==> config.mk <==
export PLATFORM = ihp-sg13g2
export DESIGN_NAME = lfsr_word_gen
export DESIGN_NICKNAME = d
export VERILOG_FILES = /design/src/rtl/lfsr_word_gen.sv
export SDC_FILE = /design/constraint.sdc
export NUM_CORES = 1
export LEC_CHECK = 0
export BUFFER_PORTS_ARGS = -buffer_cell sg13g2_buf_2
export CAP_MARGIN = 15
export CORE_UTILIZATION = 50
export DETAILED_ROUTE_END_ITERATION = 12
export GPL_ROUTABILITY_DRIVEN = 0
export PLACE_DENSITY_LB_ADDON = 0.08
export SLEW_MARGIN = 20
export SYNTH_ARGS = -nofsm -noshare
export SYNTH_HDL_FRONTEND = slang
export SYNTH_SLANG_ARGS = --single-unit
==> constraint.sdc <==
create_clock -name clock -period 1.02 [get_ports clock]
set_input_delay 0.204 -clock clock [delete_from_list [all_inputs] [get_ports clock]]
set_output_delay 0.204 -clock clock [all_outputs]
set_load 0.01 [all_outputs]
==> src/rtl/lfsr_word_gen.sv <==
// Fibonacci LFSR word generator: mix, collect OUT_W MSBs serially, present; first word 1+MIX_CYCLES+OUT_W edges after enable.
// Backpressure: a presented word and valid_flag hold (LFSR frozen) until out_ready; seed_load discards it.
module lfsr_word_gen #(
    parameter int               WIDTH      = 4,
    parameter logic [WIDTH-1:0] TAPS       = 4'h9,
    parameter logic [WIDTH-1:0] SEED       = 4'hB,
    parameter int               OUT_W      = 4,
    parameter int               MIX_CYCLES = 7
) (
    input  logic             clock,
    input  logic             reset,
    input  logic             enable,
    input  logic             seed_load,
    input  logic [WIDTH-1:0] seed_in,
    input  logic             out_ready,
    output logic [OUT_W-1:0] data_out,
    output logic             valid_flag,
    output logic             lockup_flag
);

    localparam int CNT_MAX    = (MIX_CYCLES > OUT_W) ? MIX_CYCLES : OUT_W;
    localparam int CNT_W      = $clog2(CNT_MAX + 1);
    localparam int MIX_LAST_I = (MIX_CYCLES > 0) ? MIX_CYCLES - 1 : 0;
    localparam logic [CNT_W-1:0] MIX_LAST = CNT_W'(MIX_LAST_I);
    localparam logic [CNT_W-1:0] OUT_LAST = CNT_W'(OUT_W - 1);

    typedef enum logic [1:0] {
        IDLE    = 2'd0,
        MIX     = 2'd1,
        COLLECT = 2'd2,
        PRESENT = 2'd3
    } state_t;

    // Where a new word starts: the mix phase vanishes entirely when MIX_CYCLES is 0.
    localparam state_t RUN_START = (MIX_CYCLES == 0) ? COLLECT : MIX;

    state_t           state_q, state_d;
    logic [WIDTH-1:0] lfsr_q, lfsr_d;
    logic [CNT_W-1:0] cnt_q, cnt_d;
    logic [OUT_W-1:0] shreg_q, shreg_d;
    logic [OUT_W-1:0] data_q, data_d;
    logic             valid_q, valid_d;
    logic             lock_q, lock_d;

    logic             fb;
    logic [WIDTH-1:0] lfsr_adv;
    logic [OUT_W-1:0] shreg_nxt;

    always_comb begin
        fb        = ^(lfsr_q & TAPS);
        lfsr_adv  = {lfsr_q[WIDTH-2:0], fb};
        shreg_nxt = {shreg_q[OUT_W-2:0], lfsr_q[WIDTH-1]};

        state_d = state_q;
        lfsr_d  = lfsr_q;
        cnt_d   = cnt_q;
        shreg_d = shreg_q;
        data_d  = data_q;
        valid_d = valid_q;
        lock_d  = 1'b0;

        if (seed_load) begin
            // An all-zero seed would lock the register up, so fall back to SEED and flag it.
            if (seed_in == '0) begin
                lfsr_d = SEED;
                lock_d = 1'b1;
            end else begin
                lfsr_d = seed_in;
            end
            cnt_d   = '0;
            shreg_d = '0;
            data_d  = '0;
            valid_d = 1'b0;
            state_d = RUN_START;
        end else begin
            case (state_q)
                IDLE: begin
                    if (enable) begin
                        state_d = RUN_START;
                    end
                end
                MIX: begin
                    if (enable) begin
                        lfsr_d = lfsr_adv;
                        if (cnt_q == MIX_LAST) begin
                            cnt_d   = '0;
                            state_d = COLLECT;
                        end else begin
                            cnt_d = cnt_q + CNT_W'(1);
                        end
                    end
                end
                COLLECT: begin
                    if (enable) begin
                        lfsr_d  = lfsr_adv;
                        shreg_d = shreg_nxt;
                        if (cnt_q == OUT_LAST) begin
                            cnt_d   = '0;
                            shreg_d = '0;
                            data_d  = shreg_nxt;
                            valid_d = 1'b1;
                            state_d = PRESENT;
                        end else begin
                            cnt_d = cnt_q + CNT_W'(1);
                        end
                    end
                end
                PRESENT: begin
                    if (out_ready) begin
                        data_d  = '0;
                        valid_d = 1'b0;
                        state_d = RUN_START;
                    end
                end
                default: begin
                    state_d = IDLE;
                end
            endcase
        end
    end

    always_ff @(posedge clock) begin
        if (reset) begin
            state_q <= IDLE;
            lfsr_q  <= SEED;
            cnt_q   <= '0;
            shreg_q <= '0;
            data_q  <= '0;
            valid_q <= 1'b0;
            lock_q  <= 1'b0;
        end else begin
            state_q <= state_d;
            lfsr_q  <= lfsr_d;
            cnt_q   <= cnt_d;
            shreg_q <= shreg_d;
            data_q  <= data_d;
            valid_q <= valid_d;
            lock_q  <= lock_d;
        end
    end

    assign data_out    = data_q;
    assign valid_flag  = valid_q;
    assign lockup_flag = lock_q;

endmodule
==> ihp-sg13g2_excerpts/config.mk <==
# From ihp-sg13g2/config.mk (excerpt)
# A value set with ?= is a default, which the design's own settings replace.
export DONT_USE_CELLS += \
sg13g2_lgcp_1 \
sg13g2_sighold \
sg13g2_slgcp_1 \
sg13g2_dfrbp_2
export CORE_MARGIN ?= 17.5
export PLACE_DENSITY ?= 0.65
export MIN_ROUTING_LAYER    ?= Metal2
export MAX_ROUTING_LAYER    ?= Metal5
==> ihp-sg13g2_excerpts/tech.lef <==
# From ihp-sg13g2/lef/sg13g2_tech.lef (excerpt)
LAYER Metal2
  TYPE ROUTING ;
  DIRECTION VERTICAL ;
  PITCH 0.48 ;
  WIDTH 0.20 ;
END Metal2
LAYER Metal3
  TYPE ROUTING ;
  DIRECTION HORIZONTAL ;
  PITCH 0.42 ;
  WIDTH 0.20 ;
END Metal3
LAYER Metal4
  TYPE ROUTING ;
  DIRECTION VERTICAL ;
  PITCH 0.48 ;
  WIDTH 0.20 ;
END Metal4
LAYER Metal5
  TYPE ROUTING ;
  DIRECTION HORIZONTAL ;
  PITCH 0.42 ;
  WIDTH 0.20 ;
END Metal5
# From ihp-sg13g2/lef/sg13g2_stdcell.lef (excerpt)
SITE CoreSite
  CLASS CORE ;
  SIZE 0.48 BY 3.78 ;
END CoreSite
==> ihp-sg13g2_excerpts/setRC.tcl <==
# From ihp-sg13g2/setRC.tcl (excerpt)
# Resistance in kohm and capacitance in pF, per um of wire. Final timing uses extracted values instead.
set_layer_rc -layer Metal2 -resistance 2.53519E-03 -capacitance 1.69121E-04
set_layer_rc -layer Metal3 -resistance 1.54329E-03 -capacitance 1.82832E-04
set_layer_rc -layer Metal4 -resistance 6.31424E-04 -capacitance 1.66454E-04
set_layer_rc -layer Metal5 -resistance 6.84051E-04 -capacitance 8.57431E-05
set_wire_rc -signal -resistance 2.07259E-03 -capacitance 1.73072E-04
set_wire_rc -clock -resistance 2.48603E-03 -capacitance 1.44812E-04
==> ihp-sg13g2_excerpts/cells.lib <==
/* An excerpt, not the whole library; the values are those that the flow read. Cells: for some kinds
   of gate, the type with the most instances after synthesis (run 1). It also covers part of the
   worst setup path after synthesis (run 1). Some of that path's arcs have their delay table, with
   only the index points near the path's slews and loads. Of an arc's conditions, only those that
   set its delay on the path are kept. Other cells, attributes and tables are omitted. */
/* ihp-sg13g2/lib/sg13g2_stdcell_typ_1p20V_25C.lib */
library (sg13g2_stdcell_typ_1p20V_25C) {
  delay_model : table_lookup;
  capacitive_load_unit (1,pf);
  leakage_power_unit : "1pW";
  time_unit : "1ns";
  voltage_unit : "1V";
  input_threshold_pct_fall : 50;
  input_threshold_pct_rise : 50;
  nom_temperature : 25;
  nom_voltage : 1.2;
  output_threshold_pct_fall : 50;
  output_threshold_pct_rise : 50;
  slew_lower_threshold_pct_fall : 20;
  slew_lower_threshold_pct_rise : 20;
  slew_upper_threshold_pct_fall : 80;
  slew_upper_threshold_pct_rise : 80;
  operating_conditions (sg13g2_stdcell_typ_1p20V_25C) {
    process : 1;
    temperature : 25;
    voltage : 1.2;
  }
  lu_table_template (TIMING_DELAY_7x7ds1) {
    variable_1 : input_net_transition;
    variable_2 : total_output_net_capacitance;
  }
  cell (sg13g2_a21oi_1) {
    area : 9.072;
    cell_leakage_power : 114.477;
    pin (Y) {
      direction : "output";
      function : "!((A1*A2)+B1)";
      max_capacitance : 0.3;
    }
    pin (A1) {
      direction : "input";
      capacitance : 0.00301392;
    }
    pin (A2) {
      direction : "input";
      capacitance : 0.00304949;
    }
    pin (B1) {
      direction : "input";
      capacitance : 0.00287829;
    }
  }
  cell (sg13g2_and2_2) {
    area : 10.8864;
    pin (X) {
      direction : "output";
      function : "(A*B)";
      max_capacitance : 0.6;
      timing () {
        related_pin : "B";
        timing_sense : positive_unate;
        timing_type : combinational;
        cell_rise (TIMING_DELAY_7x7ds1) {
          index_1 ("0.0186, 0.0966, 0.174");
          index_2 ("0.001, 0.0468");
          values ( \
            "0.0863817, 0.164218", \
            "0.119986, 0.198528", \
            "0.144608, 0.224905" \
          );
        }
      }
    }
    pin (A) {
      direction : "input";
      capacitance : 0.00253864;
    }
    pin (B) {
      direction : "input";
      capacitance : 0.00255322;
    }
  }
  cell (sg13g2_dfrbpq_1) {
    area : 48.9888;
    cell_leakage_power : 510.516;
    pin (Q) {
      direction : "output";
      function : "IQ";
      max_capacitance : 0.3;
      timing () {
        related_pin : "CLK";
        timing_sense : non_unate;
        timing_type : rising_edge;
        cell_rise (TIMING_DELAY_7x7ds1) {
          index_1 ("0.0186, 0.0966");
          index_2 ("0.001, 0.0234");
          values ( \
            "0.156312, 0.221556", \
            "0.193883, 0.259702" \
          );
        }
      }
    }
    pin (CLK) {
      direction : "input";
      capacitance : 0.00276968;
    }
    pin (D) {
      direction : "input";
      capacitance : 0.00141962;
    }
    pin (RESET_B) {
      direction : "input";
      capacitance : 0.00508666;
    }
    ff (IQ,IQN) {
      clear : "RESET_B'";
      clocked_on : "CLK";
      next_state : "D";
    }
  }
  cell (sg13g2_nand2_1) {
    area : 7.2576;
    cell_leakage_power : 81.2456;
    pin (Y) {
      direction : "output";
      function : "!(A*B)";
      max_capacitance : 0.3;
    }
    pin (A) {
      direction : "input";
      capacitance : 0.00288593;
    }
    pin (B) {
      direction : "input";
      capacitance : 0.00297812;
    }
  }
  cell (sg13g2_nor3_1) {
    area : 9.072;
    cell_leakage_power : 95.0841;
    pin (Y) {
      direction : "output";
      function : "!(A+B+C)";
      max_capacitance : 0.3;
    }
    pin (A) {
      direction : "input";
      capacitance : 0.00301098;
    }
    pin (B) {
      direction : "input";
      capacitance : 0.00302226;
    }
    pin (C) {
      direction : "input";
      capacitance : 0.00289876;
    }
  }
  cell (sg13g2_nor3_2) {
    area : 16.3296;
    pin (Y) {
      direction : "output";
      function : "!(A+B+C)";
      max_capacitance : 0.6;
      timing () {
        related_pin : "C";
        timing_sense : negative_unate;
        timing_type : combinational;
        cell_fall (TIMING_DELAY_7x7ds1) {
          index_1 ("0.0186, 0.0966, 0.174");
          index_2 ("0.001, 0.0468, 0.078");
          values ( \
            "0.0219158, 0.0750388, 0.109612", \
            "0.0433905, 0.121461, 0.158881", \
            "0.0543906, 0.156197, 0.200116" \
          );
        }
      }
    }
    pin (A) {
      direction : "input";
      capacitance : 0.00575969;
    }
    pin (B) {
      direction : "input";
      capacitance : 0.0057518;
    }
    pin (C) {
      direction : "input";
      capacitance : 0.00557185;
    }
  }
  cell (sg13g2_nor4_2) {
    area : 21.7728;
    pin (Y) {
      direction : "output";
      function : "!(A+B+C+D)";
      max_capacitance : 0.6;
      timing () {
        related_pin : "B";
        timing_sense : negative_unate;
        timing_type : combinational;
        cell_rise (TIMING_DELAY_7x7ds1) {
          index_1 ("0.0186, 0.0966");
          index_2 ("0.001, 0.0468");
          values ( \
            "0.106402, 0.381209", \
            "0.131772, 0.407908" \
          );
        }
      }
    }
    pin (A) {
      direction : "input";
      capacitance : 0.00575888;
    }
    pin (B) {
      direction : "input";
      capacitance : 0.00571716;
    }
    pin (C) {
      direction : "input";
      capacitance : 0.00567206;
    }
    pin (D) {
      direction : "input";
      capacitance : 0.00553397;
    }
  }
  cell (sg13g2_o21ai_1) {
    area : 9.072;
    cell_leakage_power : 126.64;
    pin (Y) {
      direction : "output";
      function : "!((A1+A2)*B1)";
      max_capacitance : 0.3;
    }
    pin (A1) {
      direction : "input";
      capacitance : 0.00337155;
    }
    pin (A2) {
      direction : "input";
      capacitance : 0.0033406;
    }
    pin (B1) {
      direction : "input";
      capacitance : 0.00320963;
    }
  }
  cell (sg13g2_xor2_1) {
    area : 14.5152;
    pin (X) {
      direction : "output";
      function : "(A^B)";
      max_capacitance : 0.3;
      timing () {
        related_pin : "B";
        timing_sense : positive_unate;
        timing_type : combinational;
        when : "!A";
        cell_rise (TIMING_DELAY_7x7ds1) {
          index_1 ("0.0966, 0.174");
          index_2 ("0.001, 0.0234");
          values ( \
            "0.106176, 0.236836", \
            "0.127468, 0.258204" \
          );
        }
      }
    }
    pin (A) {
      direction : "input";
      capacitance : 0.00574527;
    }
    pin (B) {
      direction : "input";
      capacitance : 0.00513561;
    }
  }
}
# Use of the excerpt's cells after synthesis (run 1)
# synth_cell_usage
cell_type	count	area_um2
dfrbpq_1	18	881.8
nand2_1	13	94.3
a21oi_1	12	108.9
nor3_1	12	108.9
o21ai_1	6	54.4
nor4_2	2	43.5
nor3_2	1	16.3
xor2_1	1	14.5
and2_2	1	10.9
other types (23)	60	625.7
all cells	126	1959.3

# Worst setup path after synthesis (run 1), arc by arc
# No wires, ideal clock.
# synth_path_start
path_kind	reg-to-reg
launch_clock_arrival_ns	0.0000
# synth_arcs
cell_type	arc	edge_in_out	input_slew_ns	fanout	load_pF	arc_delay_ns
dfrbpq_1	CLK->Q	rise->rise	0.0000	6	0.0220	0.2082
xor2_1	B->X	rise->rise	0.0976	4	0.0115	0.1679
and2_2	B->X	rise->rise	0.1250	3	0.0117	0.1475
nor3_2	C->Y	rise->fall	0.0444	1	0.0057	0.0354
nor4_2	B->Y	fall->rise	0.0299	1	0.0014	0.1125
# synth_capture
arrival_ns	0.6716
required_time_ns	0.8859
setup_slack_ns	0.2143

==> summary.txt, run 1 <==
CTS
  – Hold Buf Count CTS: 0
  – H-tree Lvls: 2
  – Clock slew at reported path FFs: ~0.06 ns
  – Num CTS Buffers: 5
  – Later-pin clock latency in the skew report: 0.20 ns
  – Root Driver: buf_2
  – CTS sink count: 18
  – CTS tree: built
  – Clock Path Buffers: 2

GRT
  – Largest net degree at the start of global routing: 9
  – Aggregate global routing overflow: 0
  – Initial antenna violation count: 0
  – Grt Metal3 use: 0.0871
  – GR Metal2 Demand/Resource: 0.143
  – First-pass GRT wire length: 5.60 mm
  – Vias in the first global route: 969
  – Busiest layer in global routing: Metal2
  – Total GRT Usage: 0.0556
  – Grt Metal4 use: 0

Run
  – Max Cap Viol: 0

Setup path
  – Critical Path End: data_out[2]
  – CP required: about 1.1 ns
  – Worst reg2reg startpoint: cnt_q[0]
  – Crit start category: flop
  – R2r worst-path depth: 4
  – Setup CP Type: flop to flop
  – CP startpoint: cnt_q[0]
  – Worst reg2reg path endpoint: data_out[2]
  – Reg2Reg Setup Slack: 0.08 ns
  – Worst EP arrival: 1.01 ns
  – Setup crit end kind: flop
  – Worst Path Max Fanout: 8

Timing
  – Max Slew Vio Count: 0
  – Max-fanout violation count: 0
  – Tmin final: 0.942 ns
  – Hold Violations, Final: 0
  – Clock skew: 0.00923 ns
  – Worst Tran Pin Value: 0.210 ns
  – Final setup fails: 0
  – Fin crit share: 0.924
  – Post-route setup TNS: 0 ns
  – Relative slew margins: 0.916
  – Fmax: 1060 MHz
  – Unrepaired setup endpoints after global routing: no

Synth
  – Seq/Total Area, Yosys: 0.450
  – Post-synthesis cell count: ~130
  – Mapped Area: 0.00196 mm²
  – Synth Register Bits: 18
  – Average cell area after synthesis: around 16 µm²
  – Synth warn: 1
  – Unique masters post-synth: 32

Routing
  – DRT Wirelength: 3.39 mm
  – DR iter-0 viols: 59
  – DRC violations left: 0
  – ANT nets after route: 0
  – DR pass1 iterations: 4
  – Vias per cell: 5.75
  – Vias: roughly 980
  – WL/cell: 19.9 µm

Power
  – Combinational power share: 0.071
  – Lkg Pwr: between 90 and 100 nW
  – Clock group share of total power: 0.204
  – Switching Share: 0.173
  – Seq pwr share: 0.724
  – Pint: approximately 1.1 mW
  – Net switching power figure: 0.230 mW
  – Max VDD drop: 5560 µV
  – Power Density: just under 600 mW/mm²

Cells and area
  – Ratio of cells with drive above 1 in the final layout: 0.194
  – Fin area: 0.00228 mm²
  – Layout Nets: roughly 180
  – Antenna diodes: 0
  – Fillers: 219
  – P&R area growth vs syn: 16.2%

Worst hold path
  – Hold Startpoint: reset
  – Worst Hold Class: primary input to flop

Die
  – Starting Density: 0.523
  – Well Taps: 0
  – Core ar.: 0.00374 mm²
  – Die X: between 90 and 100 µm
  – # IOs: 15
  – Die ar.: 0.00953 mm²
  – Row cnt: 16
  – Die Height: 97.6 µm

Placement
  – Placed cell areas: 0.00220 mm²
  – Port bufs: 14
  – Post-DP HPWL: 2.67 mm

Outcome
  – Status: complete, no violations
-- worst max-delay path: stages (launching register included) --
cell,delay (ns)
dfrbpq_1,0.29
nand2_2,0.12
nor4_2,0.22
nand2_1,0.12
a21oi_1,0.08
-- layout make-up --
class                   count  area (µm²)  share of cell area
repair buffers             28         256               0.112
flip-flops and latches     18         884               0.388
tie cells                  18         131              0.0574
inverters                   4        21.8             0.00956
clock inverters             2        10.9             0.00478
multi-input cells          95         929               0.408
clock buffers               5        45.4              0.0199
-- worst min path at each step --
| stage | slack, ns | endpoint | cells past startpoint |
|---|---|---|---|
| 6_report | 0.15 | lockup_flag | 2 |
| 5_1_grt | 0.13 | lockup_flag | 2 |
| 4_1_cts | 0.15 | lockup_flag | 2 |
| 3_5_place_dp | 0.29 | data_out[0] | 2 |
| 2_1_floorplan | 0.26 | state_q[0] | 1 |
| 3_3_place_gp | 0.29 | data_out[2] | 2 |
-- cells in the mapped netlist --
cell / number / area, µm²
dfrbpq_1: 18 / 882
nand2_1: 13 / 94.3
a21oi_1: 12 / 109
nor3_1: 12 / 109
nor2_1: 9 / 65.3
a22oi_1: 7 / 75.9
nand3_1: 7 / 63.5
o21ai_1: 6 / 54.4
nor2b_1: 5 / 45.4
inv_1: 4 / 21.8
and2_1: 3 / 27.2
buf_2: 3 / 27.2
buf_8: 3 / 70.8
nand3b_1: 3 / 38.1
a21o_1: 2 / 25.4
nor4_2: 2 / 43.5
or2_1: 2 / 18.1
a21oi_2: 1 / 14.5
and2_2: 1 / 10.9
and3_1: 1 / 12.7
and4_1: 1 / 14.5
buf_1: 1 / 7.26
buf_4: 1 / 14.5
mux2_1: 1 / 18.1
nand2_2: 1 / 10.9
nand2b_1: 1 / 9.07
nand4_1: 1 / 10.9
nor2b_2: 1 / 12.7
nor3_2: 1 / 16.3
or4_1: 1 / 14.5
tiehi: 1 / 7.26
xor2_1: 1 / 14.5
-- routing by layer --
metal / routed length, µm / part of all wire / vias to the layer above
Metal5: 0 / 0 / -
Metal4: 69 / 0.020 / 0
Metal3: 1490 / 0.44 / 25
Metal2: 1830 / 0.54 / 425
Metal1: - / - / 527
-- kinds of logic after synthesis --
family | after synthesis | synth area share
and+or+nand+nor | 65 | 0.315
xor gates and xnor gates | 1 | 0.00741
DFF | 18 | 0.450
AOI/OAI and AO/OA | 28 | 0.142
muxes | 1 | 0.00926
buffers and inverters | 12 | 0.0722
other | 1 | 0.00370
-- stage by stage --
step	hold WS, ns	power [mW]	util	setup WS, ns	cells
floorplan	0.257	1.04	-	0.214	143
global placement	0.288	1.07	0.588	0.0806	162
detailed placement	0.292	1.07	0.588	0.0482	162
CTS	0.148	1.33	0.603	0.0239	169
global route	0.129	1.38	0.608	0.0117	170
finish	0.154	1.33	0.608	0.0778	170
-- cell usage in the layout (no fill, tap or decap), types with 2 or more instances in the layout --
cell,n
nor4_2,2
a22oi_1,7
a21oi_1,12
nor2_1,9
nand2_1,13
buf_4,3
or2_1,2
nor2b_1,5
buf_1,8
a21o_1,2
dfrbpq_1,17
buf_2,22
nand3b_1,3
tiehi,18
nor3_1,12
and2_1,3
nand3_1,7
o21ai_1,6
inv_1,6
-- flip-flops by register name, indices dropped and copies added (netlist names) --
| name | flops |
|---|---|
| shreg_q | 3 |
| valid_flag | 1 |
| state_q | 2 |
| cnt_q | 3 |
| lockup_flag | 1 |
| lfsr_q | 4 |
| data_out | 4 |
-- power by group through the flow --
stage          combinational (mW)  clock, mW  sequential [mW]
2_1_floorplan              0.0654          0            0.975
3_3_place_gp               0.0913          0            0.977
3_5_place_dp               0.0933          0            0.977
4_1_cts                    0.0939      0.279            0.961
5_1_grt                     0.107      0.313            0.960
6_report                   0.0948      0.271            0.961
-- repair_timing --
| item | in CTS | in global routing |
|---|---|---|
| setup endpoints to repair | 0 | 7 |
| setup buffers | 0 | 1 |
| resized for setup | 0 | 2 |
No activity file was read; power rests on OpenSTA's default activity.
==> run 2, diff against run 1 <==
==> constraint.sdc (replaced) <==
create_clock -name clock -period 1.02 [get_ports clock]
set_input_delay 0.102 -clock clock [delete_from_list [all_inputs] [get_ports clock]]
set_output_delay 0.102 -clock clock [all_outputs]
set_load 0.01 [all_outputs]
==> summary.txt, run 2 (synthesis results as in run 1) <==
Timing
  – Fmax: 1040 MHz (-1.6%)
  – Relative slew margins: 0.918 (+0.00155)
  – Fin crit share: 0.939 (+0.0149)
  – Clock skew: 0.00762 ns (-0.00161 ns)
  – Tmin final: 0.957 ns (+0.0152 ns)
  – Max Slew Vio Count: 0 (unchanged)
  – Unrepaired setup endpoints after global routing: no
  – Final WS setup: 0.0626 ns (-0.0152 ns)
  – Hold Violations, Final: 0 (unchanged)
  – Max-fanout violation count: 0 (unchanged)
  – Final setup fails: 0 (unchanged)
  – Post-route setup TNS: 0 ns (unchanged)
  – Worst Tran Pin Value: 0.206 ns (-0.00388 ns)
  – Final hold slack: 0.0711 ns (-0.0831 ns)

Setup path
  – Crit start category: flop
  – Setup CP Type: flop to flop
  – Worst reg2reg path endpoint: cnt_q[1]
  – R2r worst-path depth: 6 (+2)
  – Worst EP arrival: 1.04 ns (+0.03 ns)
  – Worst reg2reg startpoint: state_q[0]
  – Worst Path Max Fanout: 8 (unchanged)
  – CP required: 1.10 ns (about the same)
  – Reg2Reg Setup Slack: 0.06 ns (-0.02 ns)
  – Setup crit end kind: flop

Cells and area
  – Layout Nets: 175 (-2.2%)
  – Commonest non-fill, non-tap cell in the layout: buf_2
  – P&R area growth vs syn: 14.5%
  – Ratio of cells with drive above 1 in the final layout: 0.193 (-0.00135)
  – Antenna diodes: 0 (unchanged)
  – Fillers: 223 (+1.8%)
  – Post-Layout Cell Count: 166 (-2.4%)
  – Commonest non-fill, non-tap cells in the layout: 23 x buf_2, 18 x tiehi, 17 x dfrbpq_1, 13 x nand2_1

Die
  – Die ar.: 0.00953 mm² (unchanged)
  – Die X: 97.6 µm (unchanged)
  – Die Height: 97.6 µm (unchanged)
  – Core ar.: 0.00374 mm² (unchanged)
  – Starting Density: 0.523 (unchanged)
  – # IOs: 15 (unchanged)
  – Row cnt: 16 (unchanged)
  – Well Taps: 0 (unchanged)

Routing
  – Wire length on Metal3: 1.53 mm (+2.8%)
  – Vias per cell: 5.97 (+3.9%)
  – Metal2 WL: 1.67 mm (-8.4%)
  – Metal4 Wirelength: 105 µm (+52%)
  – DRT Wirelength: 3.31 mm (-2.2%)
  – DRC violations left: 0 (unchanged)
  – Vias: 991 (+1.4%)
  – DR pass1 iterations: 4 (unchanged)
  – WL/cell: 19.9 µm (+0.14%)
  – ANT nets after route: 0 (unchanged)
  – DR iter-0 viols: 88 (+49%)

Placement
  – DP Cell Count: 159 (-1.9%)
  – Port bufs: 14 (unchanged)
  – Post-place setup slack: 0.0529 ns (+0.00464 ns)
  – Post-DP HPWL: 2.50 mm (-6.3%)

CTS
  – Num CTS Buffers: 5 (unchanged)
  – CTS sink count: 18 (unchanged)
  – H-tree Lvls: 2 (unchanged)
  – Post_cts resized: 0 (unchanged)
  – Clock Path Buffers: 2 (unchanged)
  – CTS tree: built
  – Root Driver: buf_2
  – Setup Buffers After CTS: 0 (unchanged)
  – Clock slew at reported path FFs: 0.06 ns (about the same)
  – Hold Buf Count CTS: 0 (unchanged)
  – Later-pin clock latency in the skew report: 0.19 ns (about the same)

GRT
  – Total GRT Usage: 0.0553 (-0.000337)
  – Aggregate global routing overflow: 0 (unchanged)
  – First-pass GRT wire length: 5.67 mm (+1.3%)
  – Vias in the first global route: 1013 (+4.5%)
  – Initial antenna violation count: 0 (unchanged)
  – Largest net degree at the start of global routing: 9 (unchanged)

Worst hold path
  – Worst Hold Class: primary input to flop
  – Hold Crit Depth: 2 (unchanged)
  – Hold Startpoint: reset
  – Hold Crit Endpoint: state_q[0]

Outcome
  – Status: complete, no violations

Run
  – Max Cap Viol: 0 (unchanged)

Power
  – Lkg Pwr: 99.2 nW (+1.6%)
  – Final Power: 1.32 mW (-0.78%)
  – Power Density: 587 mW/mm² (+0.66%)
  – Max VDD drop: 3960 µV (-29%)
-- run 2: layout make-up --
cell class,count,area [µm²],area share
multi-input cells,95,929,0.414
repair buffers,24,223,0.0994
clock buffers,5,45.4,0.0202
tie cells,18,131,0.0582
clock inverters,2,10.9,0.00485
inverters,4,21.8,0.00970
flip-flops and latches,18,884,0.394
-- run 2: how the worst max path moves through the flow --
stage                    start        end  slack, ns  cells past startpoint
floorplan           state_q[1]  lfsr_q[2]       0.21                      4
global placement    state_q[1]   cnt_q[1]       0.12                      5
detailed placement  state_q[1]   cnt_q[1]       0.05                      5
CTS                 state_q[1]   cnt_q[1]       0.04                      5
global route        state_q[0]   cnt_q[1]     0.0007                      6
finish              state_q[0]   cnt_q[1]       0.06                      6
-- run 2: per-layer routing --
metal,GRT usage,part of all wire
Metal2,0.136,0.51
Metal4,0,0.032
Metal3,0.0906,0.46
Metal5,0,0
-- run 2: where the power goes --
part / internal [mW] / switching (mW)
clock: 0.103 / 0.156
combinational: 0.0390 / 0.0556
sequential: 0.954 / 0.00833
-- run 2: worst max-delay path: stages (launching register included) --
cell and delay, ns:
dfrbpq_1 0.20, buf_2 0.12, buf_2 0.12, nor2b_1 0.10, nand4_1 0.15, o21ai_1 0.07, or2_1 0.09
-- run 2: per-stage QoR --
step,instance area [µm²],util
4_1_cts,2240,0.599
6_report,2240,0.599
2_1_floorplan,2080,-
3_5_place_dp,2190,0.584
3_3_place_gp,2190,0.584
5_1_grt,2240,0.599
==> run 3, diff against run 2 <==
--- a/config.mk
+++ b/config.mk
@@ -11,6 +11,7 @@
 export DETAILED_ROUTE_END_ITERATION = 12
 export GPL_ROUTABILITY_DRIVEN = 0
 export PLACE_DENSITY_LB_ADDON = 0.08
+export RECOVER_POWER = 50
 export SLEW_MARGIN = 20
 export SYNTH_ARGS = -nofsm -noshare
 export SYNTH_HDL_FRONTEND = slang
==> summary.txt, run 3 (synthesis results as in run 1) <==
CTS
  – Root Driver: buf_2
  – Clock slew at reported path FFs: 0.06 ns (about the same)
  – Later-pin clock latency in the skew report: 0.19 ns (about the same)
  – CTS tree: built
  – Setup Buffers After CTS: 0 (unchanged)
  – Clock Path Buffers: 2 (unchanged)
  – CTS sink count: 18 (unchanged)
  – Post_cts resized: 0 (unchanged)
  – Hold Buf Count CTS: 0 (unchanged)
  – Num CTS Buffers: 5 (unchanged)
  – H-tree Lvls: 2 (unchanged)

Die
  – Die Height: 97.6 µm (unchanged)
  – Die ar.: 0.00953 mm² (unchanged)
  – Die X: 97.6 µm (unchanged)
  – Core ar.: 0.00374 mm² (unchanged)
  – # IOs: 15 (unchanged)
  – Well Taps: 0 (unchanged)
  – Row cnt: 16 (unchanged)
  – Starting Density: 0.523 (unchanged)

Placement
  – Post-DP HPWL: 2.50 mm (unchanged)
  – Placed cell areas: 0.00219 mm² (unchanged)
  – Port bufs: 14 (unchanged)
  – DP Cell Count: 159 (unchanged)

Cells and area
  – Antenna diodes: 0 (unchanged)
  – Multi-input gate area: 929 µm² (unchanged)
  – Commonest non-fill, non-tap cells in the layout: 18 x tiehi, 17 x dfrbpq_1, 16 x buf_2, 13 x nand2_1
  – Ratio of cells with drive above 1 in the final layout: 0.151 (-0.0422)
  – P&R area growth vs syn: 13.9%
  – Post-Layout Cell Count: 166 (unchanged)
  – Layout Nets: 175 (unchanged)
  – Register area: 884 µm² (unchanged)
  – Fillers: 227 (+1.8%)
  – Commonest non-fill, non-tap cell in the layout: tiehi
  – Fin area: 0.00223 mm² (-0.57%)

Setup path
  – Worst reg2reg startpoint: state_q[0]
  – R2r worst-path depth: 6 (unchanged)
  – Setup crit end kind: flop
  – Crit start category: flop
  – Worst Path Max Fanout: 8 (unchanged)
  – Worst EP arrival: 1.04 ns (about the same)
  – Setup CP Type: flop to flop
  – CP startpoint: state_q[0]
  – CP required: 1.10 ns (about the same)

Timing
  – Max Slew Vio Count: 0 (unchanged)
  – Final setup fails: 0 (unchanged)
  – Relative slew margins: 0.916 (-0.00206)
  – Max-fanout violation count: 0 (unchanged)
  – Hold Violations, Final: 0 (unchanged)
  – Clock skew: 0.00890 ns (+0.00127 ns)
  – Post-route setup TNS: 0 ns (unchanged)
  – Unrepaired setup endpoints after global routing: no
  – Fin crit share: 0.937 (-0.00180)
  – Tmin final: 0.956 ns (-0.00184 ns)
  – Fmax: 1050 MHz (+0.19%)
  – Worst Tran Pin Value: 0.211 ns (+0.00517 ns)

Routing
  – DR iter-0 viols: 95 (+8.0%)
  – DRT Wirelength: 3.33 mm (+0.48%)
  – ANT nets after route: 0 (unchanged)
  – DRC violations left: 0 (unchanged)
  – WL/cell: 20.0 µm (+0.48%)
  – Vias: 982 (-0.91%)
  – DR pass1 iterations: 4 (unchanged)
  – Vias per cell: 5.92 (-0.91%)

Power
  – Power Density: 591 mW/mm² (+0.66%)
  – Lkg Pwr: 98.6 nW (-0.61%)
  – Final Power: 1.32 mW (about the same)
  – Max VDD drop: 3960 µV (about the same)

GRT
  – Total GRT Usage: 0.0553 (unchanged)
  – First-pass GRT wire length: 5.67 mm (unchanged)
  – Largest net degree at the start of global routing: 9 (unchanged)
  – Initial antenna violation count: 0 (unchanged)
  – Aggregate global routing overflow: 0 (unchanged)
  – Vias in the first global route: 1013 (unchanged)

Outcome
  – Status: complete, no violations

Run
  – Max Cap Viol: 0 (unchanged)

Worst hold path
  – Hold Startpoint: reset
  – Worst Hold Class: primary input to flop
  – Hold Crit Depth: 2 (unchanged)
==> run 3: power by group <==
| group | switching, mW | internal (mW) | total (mW) |
|---|---|---|---|
| Combinational | 0.0557 | 0.0385 | 0.0942 |
| Sequential | 0.00832 | 0.954 | 0.962 |
| Clock | 0.158 | 0.103 | 0.261 |
==> run 3: worst max-delay path, stage by stage, from the launching register on <==
cell and delay, ns:
dfrbpq_1 0.20, buf_2 0.12, buf_2 0.12, nor2b_1 0.10, nand4_1 0.14, o21ai_1 0.07, or2_1 0.09
==> run 3: path summary, 6_finish.rpt <==
check / endpoint / slack [ns]
min: state_q[0] / 0.07
max reg2reg: cnt_q[1] / 0.06
min reg2reg: data_out[2] / 0.31
max: cnt_q[1] / 0.06
==> run 3: final cells by class <==
type	count	share of cell area
clock buffer	5	0.0203
clock inverter	2	0.00488
inverter	4	0.00976
multi-input combinational	95	0.416
sequential	18	0.396
tie	18	0.0585
timing repair buffer	24	0.0943
==> run 3: metrics by stage <==
step	setup WS, ns	util	hold slack, ns
2_1_floorplan	0.214	-	0.155
5_1_grt	0.000740	0.596	0.0681
3_3_place_gp	0.119	0.584	0.275
3_5_place_dp	0.0529	0.584	0.272
4_1_cts	0.0359	0.599	0.0621
6_report	0.0644	0.596	0.0710
==> run 3: metal layers <==
metal	share of wire	vias up	wire, µm	track usage
Metal1	-	516	-	-
Metal2	0.51	447	1690	0.136
Metal3	0.47	19	1560	0.0906
Metal4	0.025	0	84	0
Metal5	0	-	0	0
